This run uses the ASAP7 PDK with modified .lib files. The gates' delay, capacitance and power values were changed, so the results differ from those of the original ASAP7. The other PDK files (.lef, .gds, wire RC) are unchanged.

==> src/rtl/semaforo_timer_car_if.sv <==
// Link between the traffic-light FSM and its timer/car companion.
// The FSM (master) drives the three light feedback lines and consumes the
// CAR request and TIMEOUT; the timer (slave) does the opposite.
interface semaforo_timer_car_if;
  logic GRN;
  logic YLW;
  logic RED;
  logic CAR;
  logic TIMEOUT;

  modport master (
    output GRN,
    output YLW,
    output RED,
    input  CAR,
    input  TIMEOUT
  );

  modport slave (
    input  GRN,
    input  YLW,
    input  RED,
    output CAR,
    output TIMEOUT
  );
endinterface

==> src/rtl/semaforo_timer_car.sv <==
// Upstream companion of the traffic-light FSM.
// Conditions the raw car sensor (2-FF synchronizer, debounce, request latch),
// measures the age of the current light phase from the light feedback,
// raises TIMEOUT after a fixed red time, releases CAR only after a minimum
// green time and flags illegal light combinations with a sticky ERR.
module semaforo_timer_car #(
  parameter int W        = 8,
  parameter int RED_TIME = 20,
  parameter int MIN_GRN  = 10,
  parameter int DEB      = 3
) (
  input  logic                    clk,
  input  logic                    res,
  semaforo_timer_car_if.slave     fsm,
  input  logic                    CAR_RAW,
  output logic [W-1:0]            AGE,
  output logic                    ERR
);

  // Thresholds are compared against AGE / the debounce count, so they are
  // expressed as "last cycle index before the event" in W bits.
  localparam logic [W-1:0] L_DEB_LAST = W'(DEB - 1);
  localparam logic [W-1:0] L_RED_LAST = W'(RED_TIME - 1);
  localparam logic [W-1:0] L_GRN_LAST = W'(MIN_GRN - 1);

  logic         r_sync1;
  logic         r_sync2;
  logic [W-1:0] r_debCnt;
  logic         r_req;
  logic [2:0]   r_prevLights;
  logic [W-1:0] r_cnt;
  logic         r_err;
  logic         r_armed;

  logic [2:0]   w_lights;
  logic         w_change;
  logic         w_debDone;
  logic         w_oneHot;
  logic [W-1:0] w_age;

  assign w_lights  = {fsm.RED, fsm.YLW, fsm.GRN};
  assign w_change  = (w_lights != r_prevLights);
  assign w_debDone = r_sync2 && (r_debCnt == L_DEB_LAST);
  assign w_oneHot  = (w_lights == 3'b001) || (w_lights == 3'b010) || (w_lights == 3'b100);
  assign w_age     = w_change ? '0 : r_cnt;

  assign AGE         = w_age;
  assign ERR         = r_err;
  assign fsm.TIMEOUT = fsm.RED && (w_age >= L_RED_LAST);
  assign fsm.CAR     = fsm.GRN && r_req && (w_age >= L_GRN_LAST);

  // Two-flop synchronizer bringing the asynchronous sensor into the clock domain.
  always_ff @(posedge clk or negedge res) begin
    if (!res) begin
      r_sync1 <= 1'b0;
      r_sync2 <= 1'b0;
    end else begin
      r_sync1 <= CAR_RAW;
      r_sync2 <= r_sync1;
    end
  end

  // Debounce: count consecutive synced-high cycles, saturating so a sensor held
  // high never re-reaches the accept point and cannot re-trigger a request.
  always_ff @(posedge clk or negedge res) begin
    if (!res) begin
      r_debCnt <= '0;
    end else if (!r_sync2) begin
      r_debCnt <= '0;
    end else if (r_debCnt != '1) begin
      r_debCnt <= r_debCnt + W'(1);
    end
  end

  // Request latch: red means the car is being served, and clearing wins over a
  // debounce completion on the same edge.
  always_ff @(posedge clk or negedge res) begin
    if (!res) begin
      r_req <= 1'b0;
    end else if (fsm.RED) begin
      r_req <= 1'b0;
    end else if (w_debDone) begin
      r_req <= 1'b1;
    end
  end

  // Phase age: restart at 1 on any light change (the change cycle itself shows
  // AGE 0), otherwise count up and hold at all-ones instead of wrapping.
  always_ff @(posedge clk or negedge res) begin
    if (!res) begin
      r_prevLights <= 3'b000;
      r_cnt        <= '0;
    end else begin
      r_prevLights <= w_lights;
      if (w_change) begin
        r_cnt <= W'(1);
      end else if (r_cnt != '1) begin
        r_cnt <= r_cnt + W'(1);
      end
    end
  end

  // Sticky illegal-lights flag; only the first edge after reset may see all
  // lights off, giving the FSM one cycle to come up.
  always_ff @(posedge clk or negedge res) begin
    if (!res) begin
      r_err   <= 1'b0;
      r_armed <= 1'b0;
    end else begin
      r_armed <= 1'b1;
      if (!w_oneHot && !(!r_armed && (w_lights == 3'b000))) begin
        r_err <= 1'b1;
      end
    end
  end

endmodule

==> src/flat_wrapper.sv <==
// flat-port wrapper written by rule: the top's interface ports become plain ports
module semaforo_timer_car_flat 
#(
  parameter int W        = 8,
  parameter int RED_TIME = 20,
  parameter int MIN_GRN  = 10,
  parameter int DEB      = 3
)
  (clk, res, CAR_RAW, AGE, ERR, fsm_GRN, fsm_YLW, fsm_RED, fsm_CAR, fsm_TIMEOUT);
  semaforo_timer_car_if fsm_i ();
  input  logic clk;
  input  logic res;
  input  logic CAR_RAW;
  output logic [W-1:0] AGE;
  output logic ERR;
  input wire logic [$bits(fsm_i.GRN)-1:0] fsm_GRN;
  input wire logic [$bits(fsm_i.YLW)-1:0] fsm_YLW;
  input wire logic [$bits(fsm_i.RED)-1:0] fsm_RED;
  output wire logic [$bits(fsm_i.CAR)-1:0] fsm_CAR;
  output wire logic [$bits(fsm_i.TIMEOUT)-1:0] fsm_TIMEOUT;
  assign fsm_i.GRN = fsm_GRN;
  assign fsm_i.YLW = fsm_YLW;
  assign fsm_i.RED = fsm_RED;
  assign fsm_CAR = fsm_i.CAR;
  assign fsm_TIMEOUT = fsm_i.TIMEOUT;
  semaforo_timer_car #(.W(W), .RED_TIME(RED_TIME), .MIN_GRN(MIN_GRN), .DEB(DEB)) u_core (.clk(clk), .res(res), .fsm(fsm_i), .CAR_RAW(CAR_RAW), .AGE(AGE), .ERR(ERR));
endmodule
==> config.mk <==
export PLATFORM = asap7
export DESIGN_NAME = semaforo_timer_car_flat
export DESIGN_NICKNAME = d
export VERILOG_FILES = /design/src/rtl/semaforo_timer_car_if.sv /design/src/rtl/semaforo_timer_car.sv /design/src/flat_wrapper.sv
export SDC_FILE = /design/constraint.sdc
export NUM_CORES = 1
export LEC_CHECK = 0
export ABC_AREA = 1
export BC_NLDM_LIB_FILES = /design/modified/asap7sc7p5t_AO_RVT_FF_nldm_211120.lib /design/modified/asap7sc7p5t_INVBUF_RVT_FF_nldm_220122.lib /design/modified/asap7sc7p5t_OA_RVT_FF_nldm_211120.lib /design/modified/asap7sc7p5t_SIMPLE_RVT_FF_nldm_211120.lib /design/modified/asap7sc7p5t_SEQ_RVT_FF_nldm_220123.lib
export BUFFER_PORTS_ARGS = -buffer_cell BUFx2_ASAP7_75t_R
export CORE_MARGIN = 2
export CORE_UTILIZATION = 58
export CORNER = BC
export DETAILED_ROUTE_END_ITERATION = 10
export PLACE_DENSITY = 0.8
export SYNTH_ARGS = -nofsm -noshare
export SYNTH_HDL_FRONTEND = slang
export SYNTH_SLANG_ARGS = --single-unit
==> constraint.sdc <==
# times in ps, capacitances in fF
create_clock -name clk -period 200 [get_ports clk]
set_input_delay 40 -clock clk [delete_from_list [all_inputs] [get_ports clk]]
set_output_delay 40 -clock clk [all_outputs]
set_load 2 [all_outputs]
==> asap7_excerpts/config.mk <==
# From asap7/config.mk (excerpt)
# The design's config.mk overrides what is set with ?=.
export DONT_USE_CELLS          = *x1p*_ASAP7* *xp*_ASAP7*
export DONT_USE_CELLS          += SDF* ICG*
export MIN_ROUTING_LAYER       ?= M2
export MIN_CLK_ROUTING_LAYER   ?= M4
export MAX_ROUTING_LAYER       ?= M7
==> asap7_excerpts/tech.lef <==
# From asap7/lef/asap7_tech_1x_201209.lef (excerpt)
LAYER M2
  TYPE ROUTING ;
  DIRECTION HORIZONTAL ;
  WIDTH 0.018 ;
  PITCH 0.045 0.036 ;
END M2
LAYER M3
  TYPE ROUTING ;
  DIRECTION VERTICAL ;
  PITCH 0.036 ;
  WIDTH 0.018 ;
END M3
LAYER M4
  TYPE ROUTING ;
  DIRECTION HORIZONTAL ;
  PITCH 0.048 ;
  WIDTH 0.024 ;
END M4
LAYER M5
  TYPE ROUTING ;
  DIRECTION VERTICAL ;
  PITCH 0.048 ;
  WIDTH 0.024 ;
END M5
LAYER M6
  TYPE ROUTING ;
  DIRECTION HORIZONTAL ;
  PITCH 0.064 ;
  WIDTH 0.032 ;
END M6
LAYER M7
  TYPE ROUTING ;
  DIRECTION VERTICAL ;
  PITCH 0.064 ;
  WIDTH 0.032 ;
  TYPE ROUTING ;
  DIRECTION VERTICAL ;
END M7
# From asap7/lef/asap7sc7p5t_28_R_1x_220121a.lef (excerpt)
SITE asap7sc7p5t
  CLASS CORE ;
  SIZE 0.054 BY 0.270 ;
END asap7sc7p5t
==> asap7_excerpts/setRC.tcl <==
# From asap7/setRC.tcl (excerpt)
# kohm/um and fF/um, for estimates until the routed wires are extracted.
set_layer_rc -layer M2 -resistance 4.62311E-02 -capacitance 1.84542E-01
set_layer_rc -layer M3 -resistance 3.63251E-02 -capacitance 1.53955E-01
set_layer_rc -layer M4 -resistance 2.03083E-02 -capacitance 1.89434E-01
set_layer_rc -layer M5 -resistance 1.93005E-02 -capacitance 1.71593E-01
set_layer_rc -layer M6 -resistance 1.18619E-02 -capacitance 1.76146E-01
set_layer_rc -layer M7 -resistance 1.25311E-02 -capacitance 1.47030E-01
set_wire_rc -signal -resistance 3.23151E-02 -capacitance 1.73323E-01
set_wire_rc -clock -resistance 5.13971E-02 -capacitance 1.44549E-01
==> asap7_excerpts/modified/cells.lib <==
/* modified .lib: these are not the original PDK's values */
/* Excerpt of the modified library that the flow read. Cells: for some kinds of gate, the type with
   the most total area after synthesis. Some cells of the worst setup path after layout are
   included. Delay tables are given for some arcs of that path, cut to the rows and columns near its
   slews and loads. Of an arc's conditions, only those that set its delay on the path are kept. The
   other tables are samples, cut to their first index points. All files have the units and
   conditions of the first. Everything else is left out. */
/* /design/modified/asap7sc7p5t_AO_RVT_FF_nldm_211120.lib (modified) */
library (asap7sc7p5t_AO_RVT_FF_nldm_211120) {
  delay_model : table_lookup;
  capacitive_load_unit (1,ff);
  leakage_power_unit : "1pW";
  time_unit : "1ps";
  voltage_unit : "1V";
  input_threshold_pct_fall : 50;
  input_threshold_pct_rise : 50;
  nom_voltage : 0.77;
  output_threshold_pct_fall : 50;
  output_threshold_pct_rise : 50;
  slew_lower_threshold_pct_fall : 10;
  slew_lower_threshold_pct_rise : 10;
  slew_upper_threshold_pct_fall : 90;
  slew_upper_threshold_pct_rise : 90;
  lu_table_template (delay_template_7x7_x1) {
    variable_1 : input_net_transition;
    variable_2 : total_output_net_capacitance;
  }
  cell (AO21x1_ASAP7_75t_R) {
    area : 0.08748;
    leakage_power () {
      value : 63.9718;
    }
    pin (Y) {
      direction : output;
      function : "(A1 * A2) + (B)";
      timing () {
        related_pin : "A1";
        timing_sense : positive_unate;
        timing_type : combinational;
        cell_rise (delay_template_7x7_x1) {
          index_1 ("5, 10, 20");
          index_2 ("0.72, 1.44");
          values ( \
            "13.413, 15.8874", \
            "14.3681, 16.8465", \
            "15.9493, 18.4731" \
          );
        }
      }
    }
    pin (A1) {
      direction : input;
      capacitance : 0.589008;
      rise_capacitance : 0.589008;
      fall_capacitance : 0.581017;
    }
    pin (A2) {
      direction : input;
      capacitance : 0.602464;
      rise_capacitance : 0.602464;
      fall_capacitance : 0.602301;
    }
    pin (B) {
      direction : input;
      capacitance : 0.60274;
      rise_capacitance : 0.595477;
      fall_capacitance : 0.60274;
    }
  }
}
/* /design/modified/asap7sc7p5t_INVBUF_RVT_FF_nldm_220122.lib (modified) */
library (asap7sc7p5t_INVBUF_RVT_FF_nldm_211120) {
  lu_table_template (delay_template_7x7_x1) {
    variable_1 : input_net_transition;
    variable_2 : total_output_net_capacitance;
  }
  cell (BUFx2_ASAP7_75t_R) {
    area : 0.0729;
    leakage_power () {
      value : 68.7131;
    }
    pin (Y) {
      direction : output;
      function : "A";
    }
    pin (A) {
      direction : input;
      capacitance : 0.738614;
      rise_capacitance : 0.738614;
      fall_capacitance : 0.738184;
    }
  }
  cell (BUFx3_ASAP7_75t_R) {
    area : 0.08748;
    pin (Y) {
      direction : output;
      function : "A";
      timing () {
        related_pin : "A";
        timing_sense : positive_unate;
        timing_type : combinational;
        cell_fall (delay_template_7x7_x1) {
          index_1 ("5, 10, 20");
          index_2 ("1.44, 2.88, 5.76");
          values ( \
            "10.9578, 12.4071, 14.8519", \
            "12.4103, 13.8607, 16.2994", \
            "15.1861, 16.6332, 19.0764" \
          );
        }
      }
    }
    pin (A) {
      direction : input;
      capacitance : 0.887697;
      rise_capacitance : 0.887508;
      fall_capacitance : 0.887697;
    }
  }
  cell (INVx1_ASAP7_75t_R) {
    area : 0.04374;
    leakage_power () {
      value : 36.5301;
    }
    pin (Y) {
      direction : output;
      function : "!A";
      timing () {
        related_pin : "A";
        timing_sense : negative_unate;
        timing_type : combinational;
        cell_rise (delay_template_7x7_x1) {
          index_1 ("10, 20, 40");
          index_2 ("0.72, 1.44");
          values ( \
            "5.88563, 7.80744", \
            "7.73084, 10.2836", \
            "10.3085, 13.6937" \
          );
        }
      }
    }
    pin (A) {
      direction : input;
      capacitance : 0.834134;
      rise_capacitance : 0.834087;
      fall_capacitance : 0.834134;
    }
  }
}
/* /design/modified/asap7sc7p5t_OA_RVT_FF_nldm_211120.lib (modified) */
library (asap7sc7p5t_OA_RVT_FF_nldm_211120) {
  lu_table_template (delay_template_7x7_x1) {
    variable_1 : input_net_transition;
    variable_2 : total_output_net_capacitance;
  }
  cell (OAI21x1_ASAP7_75t_R) {
    area : 0.11664;
    leakage_power () {
      value : 113.553;
    }
    pin (Y) {
      direction : output;
      function : "(!A1 * !A2) + (!B)";
      timing () {
        related_pin : "B";
        timing_sense : negative_unate;
        timing_type : combinational;
        when : "(!A1 * A2)";
        cell_fall (delay_template_7x7_x1) {
          index_1 ("5, 10, 20");
          index_2 ("0.72, 1.44");
          values ( \
            "5.64523, 6.99418", \
            "6.85002, 8.24318", \
            "8.50955, 10.3302" \
          );
        }
      }
    }
    pin (A1) {
      direction : input;
      capacitance : 1.38792;
      rise_capacitance : 1.38792;
      fall_capacitance : 1.37191;
    }
    pin (A2) {
      direction : input;
      capacitance : 1.20839;
      rise_capacitance : 1.20692;
      fall_capacitance : 1.20839;
    }
    pin (B) {
      direction : input;
      capacitance : 1.54436;
      rise_capacitance : 1.54366;
      fall_capacitance : 1.54436;
    }
  }
}
/* /design/modified/asap7sc7p5t_SIMPLE_RVT_FF_nldm_211120.lib (modified) */
library (asap7sc7p5t_SIMPLE_RVT_FF_nldm_250407) {
  lu_table_template (delay_template_7x7) {
    variable_1 : input_net_transition;
    variable_2 : total_output_net_capacitance;
  }
  power_lut_template (power_template_7x7) {
    variable_1 : input_transition_time;
    variable_2 : total_output_net_capacitance;
  }
  cell (AND3x1_ASAP7_75t_R) {
    area : 0.08748;
    cell_leakage_power : 83.827;
    leakage_power () {
      value : 83.827;
    }
    pin (Y) {
      direction : output;
      function : "(A * B * C)";
      timing () {
        related_pin : "A";
        timing_sense : positive_unate;
        timing_type : combinational;
        cell_rise (delay_template_7x7) {
          index_1 ("5, 10");
          index_2 ("0.72, 1.44, 2.88");
          values ( \
            "16.9965, 19.7588, 24.4757", \
            "18.3515, 21.0985, 25.808" \
          );
        }
      }
    }
    pin (A) {
      direction : input;
      capacitance : 0.574923;
      rise_capacitance : 0.574131;
      fall_capacitance : 0.574923;
    }
    pin (B) {
      direction : input;
      capacitance : 0.538953;
      rise_capacitance : 0.538953;
      fall_capacitance : 0.529123;
    }
    pin (C) {
      direction : input;
      capacitance : 0.567967;
      rise_capacitance : 0.567967;
      fall_capacitance : 0.557461;
    }
  }
  cell (MAJx2_ASAP7_75t_R) {
    area : 0.13122;
    cell_leakage_power : 120.469;
    leakage_power () {
      value : 120.469;
    }
    pin (Y) {
      direction : output;
      function : "(A * B) + (A * C) + (B * C)";
      timing () {
        related_pin : "A";
        timing_sense : positive_unate;
        timing_type : combinational;
        cell_rise (delay_template_7x7) {
          index_1 ("5, 10");
          index_2 ("1.44, 2.88, 5.76");
          values ( \
            "14.2339, 16.4361, 20.2034", \
            "15.471, 17.6698, 21.4279" \
          );
        }
      }
    }
    pin (A) {
      direction : input;
      capacitance : 0.732699;
      rise_capacitance : 0.732699;
      fall_capacitance : 0.732359;
    }
    pin (B) {
      direction : input;
      capacitance : 1.38828;
      rise_capacitance : 1.37601;
      fall_capacitance : 1.38828;
    }
    pin (C) {
      direction : input;
      capacitance : 1.19554;
      rise_capacitance : 1.19271;
      fall_capacitance : 1.19554;
    }
  }
  cell (NAND2x1_ASAP7_75t_R) {
    area : 0.08748;
    cell_leakage_power : 50.3857;
    leakage_power () {
      value : 50.3857;
    }
    pin (Y) {
      direction : output;
      function : "(!A) + (!B)";
      timing () {
        related_pin : "B";
        timing_sense : negative_unate;
        timing_type : combinational;
        cell_fall (delay_template_7x7) {
          index_1 ("10, 20, 40");
          index_2 ("1.44, 2.88");
          values ( \
            "6.75935, 9.29578", \
            "8.36528, 11.612", \
            "10.3134, 14.608" \
          );
        }
      }
      internal_power () {
        related_pin : "B";
        rise_power (power_template_7x7) {
          index_1 ("5, 10");
          index_2 ("0.72, 1.44");
          values ( \
            "0.142446, 0.155739", \
            "0.129919, 0.141452" \
          );
        }
      }
    }
    pin (A) {
      direction : input;
      capacitance : 0.960292;
      rise_capacitance : 0.960292;
      fall_capacitance : 0.930326;
    }
    pin (B) {
      direction : input;
      capacitance : 0.961689;
      rise_capacitance : 0.960257;
      fall_capacitance : 0.961689;
    }
  }
  cell (NOR2x1_ASAP7_75t_R) {
    area : 0.08748;
    cell_leakage_power : 56.4237;
    leakage_power () {
      value : 56.4237;
    }
    pin (Y) {
      direction : output;
      function : "(!A * !B)";
      timing () {
        related_pin : "B";
        timing_sense : negative_unate;
        timing_type : combinational;
        cell_rise (delay_template_7x7) {
          index_1 ("10, 20");
          index_2 ("0.72, 1.44");
          values ( \
            "5.8806, 7.54408", \
            "7.295, 9.522" \
          );
        }
      }
      internal_power () {
        related_pin : "B";
        rise_power (power_template_7x7) {
          index_1 ("5, 10, 20");
          index_2 ("0.72, 1.44");
          values ( \
            "0.49536, 0.506808", \
            "0.482633, 0.492126", \
            "0.480383, 0.4852" \
          );
        }
      }
    }
    pin (A) {
      direction : input;
      capacitance : 1.04586;
      rise_capacitance : 1.01064;
      fall_capacitance : 1.04586;
    }
    pin (B) {
      direction : input;
      capacitance : 1.06002;
      rise_capacitance : 1.06002;
      fall_capacitance : 1.05814;
    }
  }
  cell (OR3x1_ASAP7_75t_R) {
    area : 0.08748;
    cell_leakage_power : 61.8857;
    leakage_power () {
      value : 61.8857;
    }
    pin (Y) {
      direction : output;
      function : "(A) + (B) + (C)";
      timing () {
        related_pin : "A";
        timing_sense : positive_unate;
        timing_type : combinational;
        cell_rise (delay_template_7x7) {
          index_1 ("5, 10, 20");
          index_2 ("0.72, 1.44");
          values ( \
            "10.7844, 13.0314", \
            "12.3036, 14.5534", \
            "14.3787, 16.6609" \
          );
        }
      }
    }
    pin (A) {
      direction : input;
      capacitance : 0.83673;
      rise_capacitance : 0.83673;
      fall_capacitance : 0.835158;
    }
    pin (B) {
      direction : input;
      capacitance : 0.784879;
      rise_capacitance : 0.769869;
      fall_capacitance : 0.784879;
    }
    pin (C) {
      direction : input;
      capacitance : 0.827223;
      rise_capacitance : 0.810449;
      fall_capacitance : 0.827223;
    }
  }
  cell (TIEHIx1_ASAP7_75t_R) {
    area : 0.04374;
    cell_leakage_power : 0.821604;
    leakage_power () {
      value : 0.821604;
    }
    pin (H) {
      direction : output;
      function : "1";
    }
  }
  cell (XOR2x2_ASAP7_75t_R) {
    area : 0.16038;
    cell_leakage_power : 102.518;
    leakage_power () {
      value : 102.518;
    }
    pin (Y) {
      direction : output;
      function : "(A * !B) + (!A * B)";
      timing () {
        related_pin : "A";
        timing_sense : non_unate;
        timing_type : combinational;
        cell_rise (delay_template_7x7) {
          index_1 ("5, 10");
          index_2 ("1.44, 2.88, 5.76");
          values ( \
            "27.6957, 30.7953, 36.0718", \
            "29.4549, 32.5595, 37.8349" \
          );
        }
      }
    }
    pin (A) {
      direction : input;
      capacitance : 0.91616;
      rise_capacitance : 0.845221;
      fall_capacitance : 0.91616;
    }
    pin (B) {
      direction : input;
      capacitance : 0.995201;
      rise_capacitance : 0.995201;
      fall_capacitance : 0.989184;
    }
  }
}
/* /design/modified/asap7sc7p5t_SEQ_RVT_FF_nldm_220123.lib (modified) */
library (asap7sc7p5t_SEQ_RVT_FF_nldm_220123) {
  lu_table_template (delay_template_7x7) {
    variable_1 : input_net_transition;
    variable_2 : total_output_net_capacitance;
  }
  power_lut_template (passive_power_template_7x1) {
    variable_1 : input_transition_time;
  }
  cell (DFFASRHQNx1_ASAP7_75t_R) {
    area : 0.37908;
    leakage_power () {
      value : 228.805;
    }
    pin (QN) {
      direction : output;
      function : "IQN";
      timing () {
        related_pin : "CLK";
        timing_sense : non_unate;
        timing_type : rising_edge;
        cell_fall (delay_template_7x7) {
          index_1 ("10, 20, 40");
          index_2 ("1.44, 2.88");
          values ( \
            "46.5955, 53.6069", \
            "49.699, 56.72", \
            "54.302, 61.3127" \
          );
        }
      }
    }
    pin (CLK) {
      direction : input;
      capacitance : 0.598751;
      rise_capacitance : 0.598751;
      fall_capacitance : 0.59852;
      internal_power () {
        when : "(!D * !RESETN * !SETN * !QN)";
        rise_power (passive_power_template_7x1) {
          index_1 ("5, 10");
          values ( \
            "0.2676, 0.263728" \
          );
        }
      }
    }
    pin (D) {
      direction : input;
      capacitance : 0.741881;
      rise_capacitance : 0.741881;
      fall_capacitance : 0.738408;
    }
    pin (RESETN) {
      direction : input;
      capacitance : 0.955462;
      rise_capacitance : 0.955462;
      fall_capacitance : 0.952361;
    }
    pin (SETN) {
      direction : input;
      capacitance : 1.38571;
      rise_capacitance : 1.38291;
      fall_capacitance : 1.38571;
    }
    ff (IQN,IQNN) {
      clear : "!SETN";
      clocked_on : "CLK";
      next_state : "!D";
      preset : "!RESETN";
    }
  }
}
Results with the modified .lib:
* Cells and area after synthesis, for the excerpt's cell types
Instances and area:
- DFFASRHQNx1 | number 24, area 9.098 um^2
- NAND2x1 | number 33, area 2.887 um^2
- NOR2x1 | number 20, area 1.750 um^2
- OAI21x1 | number 9, area 1.050 um^2
- INVx1 | number 22, area 0.962 um^2
- XOR2x2 | number 3, area 0.481 um^2
- AO21x1 | number 4, area 0.350 um^2
- AND3x1 | number 2, area 0.175 um^2
- OR3x1 | number 2, area 0.175 um^2
- MAJx2 | number 1, area 0.131 um^2
- BUFx2 | number 1, area 0.073 um^2
- TIEHIx1 | number 1, area 0.044 um^2
- other types (16) | number 29, area 3.937 um^2
- total | number 151, area 21.112 um^2

* Cell delays on the worst setup path of the routed design
Extracted parasitics: loads include the wires, and delays are computed at the effective capacitance, not at the whole load.
Start of the path: kind register to output, launch clock arrival 34.5 ps
Arcs:
- DFFASRHQNx1 | pins CLK to QN, transitions rise to fall, input wire delay 0.0 ps, slew at the input 30.1 ps, fanout 2, load capacitance 2.10 fF, arc delay 55.1 ps, arrival at the output 89.6 ps
- INVx1 | pins A to Y, transitions fall to rise, input wire delay 0.2 ps, slew at the input 25.9 ps, fanout 1, load capacitance 1.04 fF, arc delay 9.7 ps, arrival at the output 99.5 ps
- NAND2x1 | pins B to Y, transitions rise to fall, input wire delay 0.1 ps, slew at the input 11.5 ps, fanout 1, load capacitance 1.85 fF, arc delay 7.7 ps, arrival at the output 107.3 ps
- NAND2x2 | pins A to Y, transitions fall to rise, input wire delay 0.1 ps, slew at the input 10.4 ps, fanout 2, load capacitance 6.10 fF, arc delay 13.2 ps, arrival at the output 120.6 ps
- NOR3x2 | pins A to Y, transitions rise to fall, input wire delay 0.4 ps, slew at the input 20.1 ps, fanout 5, load capacitance 6.23 fF, arc delay 13.7 ps, arrival at the output 134.8 ps
- NAND2x1 | pins B to Y, transitions fall to rise, input wire delay 0.7 ps, slew at the input 20.5 ps, fanout 2, load capacitance 2.62 fF, arc delay 13.8 ps, arrival at the output 149.3 ps
- OAI21x1 | pins B to Y, transitions rise to fall, input wire delay 0.3 ps, slew at the input 19.0 ps, fanout 1, load capacitance 1.08 fF, arc delay 9.2 ps, arrival at the output 158.9 ps
- NOR2x1 | pins B to Y, transitions fall to rise, input wire delay 0.0 ps, slew at the input 10.8 ps, fanout 1, load capacitance 1.16 fF, arc delay 7.0 ps, arrival at the output 165.9 ps
- NOR2x1 | pins B to Y, transitions rise to fall, input wire delay 0.1 ps, slew at the input 9.0 ps, fanout 1, load capacitance 0.94 fF, arc delay 5.9 ps, arrival at the output 171.9 ps
- BUFx3 | pins A to Y, transitions fall to fall, input wire delay 0.1 ps, slew at the input 7.4 ps, fanout 1, load capacitance 2.28 fF, arc delay 12.4 ps, arrival at the output 184.4 ps
At the end point: data arrival time 184.6 ps, required time 160.0 ps, path slack -24.6 ps

Results with the modified .lib:
==> impl_metrics.toml <==
[run_status]
outcome = "finished, violations left"
violations = "setup timing"

[hold_path]
hp-class = "input pin to flop"
min-delay-start = "fsm_RED"
hold_end = "u_core.r_prevLights[2]"
hold_depth = 1

[cells_and_area]
fill_cells = 175
areaGrowthSynthToFinish_pct = 22.7
final_core_util_pct = 76.9
layout-drive-gt1-share_pct = 27.6
insertedDiodeCount = 0
nets = 210

[clock_tree]
cts_buffers = 3
htreeDepth = 1
clock_path_buffers = 2
cts_tree = "built"
cts_root_buffer = "BUFx2"
clk_latency_ps = 35
clock-sinks = 24
clk_pin_slew_ps = 30

[floorplan]
rows = 21
die_y_um = 10.0
start_util_pct = 62.7
num_io_pins = 17
fp.dieW_um = 10.0
coreArea_um2 = 33.7
fp.dieArea_um2 = 101

[sta]
fin_ws_ps = -24.6
fmax_mhz = 4450
rsz0062_at_grt = "true"
fin_worst_skew_ps = 3.29
worst_pin_slew_ps = 82.0
hold_viol = 0
slew_headroom_pct = 74.4
finalCriticalPeriod_ps = 225
setup_tns_ps = -147
slew_viol_final = 0
setup_viol = 10
fin_crit_sh_pct = 112

[worst_setup_path]
crit_arrival_ps = 185
critical_path_required_ps = 160
ff2ff_path_depth = 8
timing.rr.start = "u_core.r_cnt[1]"
worstReg2RegEnd = "u_core.r_cnt[3]"
cp_max_fo = 5
critPathKind = "flop to output port"
worst-r2r-setup-slack_ps = 24
worstSetupStartpointType = "flop"
end_kind = "output port"

[synthesis]
syn_avg_cell_area_um2 = 0.140
synth-seq-area-share_pct = 43.1
synth_cells = 151
ys_async_sr_fraction_pct = 100
synth.ff_latch_count = 24
ys_warn_count = 1
synth.distinct_cells = 28
syn_area_um2 = 21.1
synthFlopType = "DFFASRHQNx1"

[place]
io_buffers = 16
place.gp.congestion = 0.500
dp_hpwl_um = 256

[power]
ir_drop_mv = 3.05
p_per_area_nw_per_um2 = 9880
p_leak_uw = 0.0123

[detailed_routing]
avgViaCountPerCell = 5.33
wl_per_cell_um = 1.29
drtIter0Drc = 11
wirelength_um = 315
drtAntennaViolNets = 0
firstDrtPassIters = 2
drc_errors = 0
num_vias = 1306

[grt]
grt_first_pass_wirelength_um = 532
grt_remaining_overflow = 0
grt_pass1_vias = 1249
grt_use_total_pct = 3.99
grt_start_max_net_pins = 25

[run]
drv_cap = 0
==> worst max path at each step <==
stage	from	endpoint	slack [ps]	cells after the start
detailed placement	fsm_RED	fsm_CAR	7	10
CTS	u_core.r_prevLights[1]	AGE[6]	-25	8
finish	u_core.r_prevLights[0]	fsm_CAR	-25	9
global placement	fsm_RED	fsm_CAR	8	10
floorplan	u_core.r_prevLights[0]	fsm_CAR	27	8
global route	u_core.r_prevLights[2]	fsm_CAR	-33	9
==> stage by stage <==
| stage | std cells | area, um2 | worst slack (ps) | total power, uW | hold slack, ps |
|---|---|---|---|---|---|
| after floorplan | 175 | 22.2 | 26.6 | 139 | 21.2 |
| after global placement | 235 | 24.7 | 8.49 | 152 | 34.7 |
| after detailed placement | 235 | 24.7 | 7.49 | 153 | 35.1 |
| after CTS | 243 | 25.8 | -25.1 | 256 | 0.369 |
| after global routing | 245 | 25.9 | -32.5 | 265 | 2.61 |
| final | 245 | 25.9 | -24.6 | 256 | 4.85 |
==> worst max-delay path, cell delays in order (launching register included) <==
cell and delay [ps]:
DFFASRHQNx1 55, INVx1 10, NAND2x1 8, NAND2x2 13, NOR3x2 14, NAND2x1 14, OAI21x1 9, NOR2x1 7
NOR2x1 6, BUFx3 12
==> layer usage <==
metal	share of wire, %	vias to the layer above	GRT usage [%]	wire length [um]
M1	-	530	-	-
M2	36	708	7.92	113
M3	53	55	8.63	167
M4	7.0	13	1.46	22
M5	3.5	0	1.29	11
M6	0	0	0	0
M7	0	-	0	0
==> Yosys cell counts, drive strengths merged (2+ instances only) <==
master     instances  area, um2
AND2               2      0.233
AND3               2      0.175
AO21               4      0.350
AOI21              2      0.233
DFFASRHQN         24       9.10
INV               28       1.34
NAND2             37       3.47
NAND3              5       1.06
NOR2              23       2.19
NOR3               2      0.452
OAI21              9       1.05
OR3                2      0.175
XOR2               3      0.481
==> state kept, by name, summed over array words and instances, names as in the netlist <==
register	cells
u_core.ERR	1
u_core.r_sync1	1
u_core.r_sync2	1
u_core.r_req	1
u_core.r_armed	1
u_core.r_cnt	8
u_core.r_debCnt	8
u_core.r_prevLights	3
==> power breakdown <==
group	switching [uW]	internal [uW]
Combinational	36.3	14.8
Sequential	4.95	98.4
Clock	62.7	38.9
Total	104	152
==> logic make-up (layout without fill, tap and decap cells) <==
kind of cell	Yosys count	after routing	share of synthesized area, %
DFF	24	24	43.1
adders and majority gates	1	1	0.622
xor gates and xnor gates	4	4	3.04
buffers and inverters	29	57	6.70
and+or+nand+nor	76	76	38.1
AOI/OAI and AO/OA	16	16	8.22
other	1	25	0.207
==> what timing repair did <==
action | CTS | global route
setup buffers | 3 | 0
endpoints found under the setup margin | 10 | 10
gates resized for setup | 10 | 0
hold buffers | 1 | 2
hold endpoints to repair | 1 | 2
pin swaps | 7 | 2
==> area by class of cell <==
class,instances,area [um2],share of cell area (%)
inverter,28,1.34,5.18
clock buffer,4,0.394,1.52
sequential,24,9.10,35.1
tie,25,1.09,4.22
multi-input combinational,97,10.7,41.2
timing repair buffer,25,2.08,8.05
tap,42,1.22,4.73
==> placed cells by master, fill, tap and decap left out, types with 2 or more instances in the layout <==
cell,Yosys,layout
AND3x1,2,2
AO21x1,4,4
AOI21x1,2,2
BUFx2,1,14
BUFx3,0,13
DFFASRHQNx1,24,24
INVx1,22,22
INVx2,5,5
NAND2x1,33,33
NAND2x2,4,4
NAND3x1,3,3
NAND3x2,2,2
NOR2x1,20,18
NOR2x2,3,5
OAI21x1,9,9
OR3x1,2,2
TIEHIx1,1,25
XOR2x2,3,3
Power figures use the tool's default switching activity.
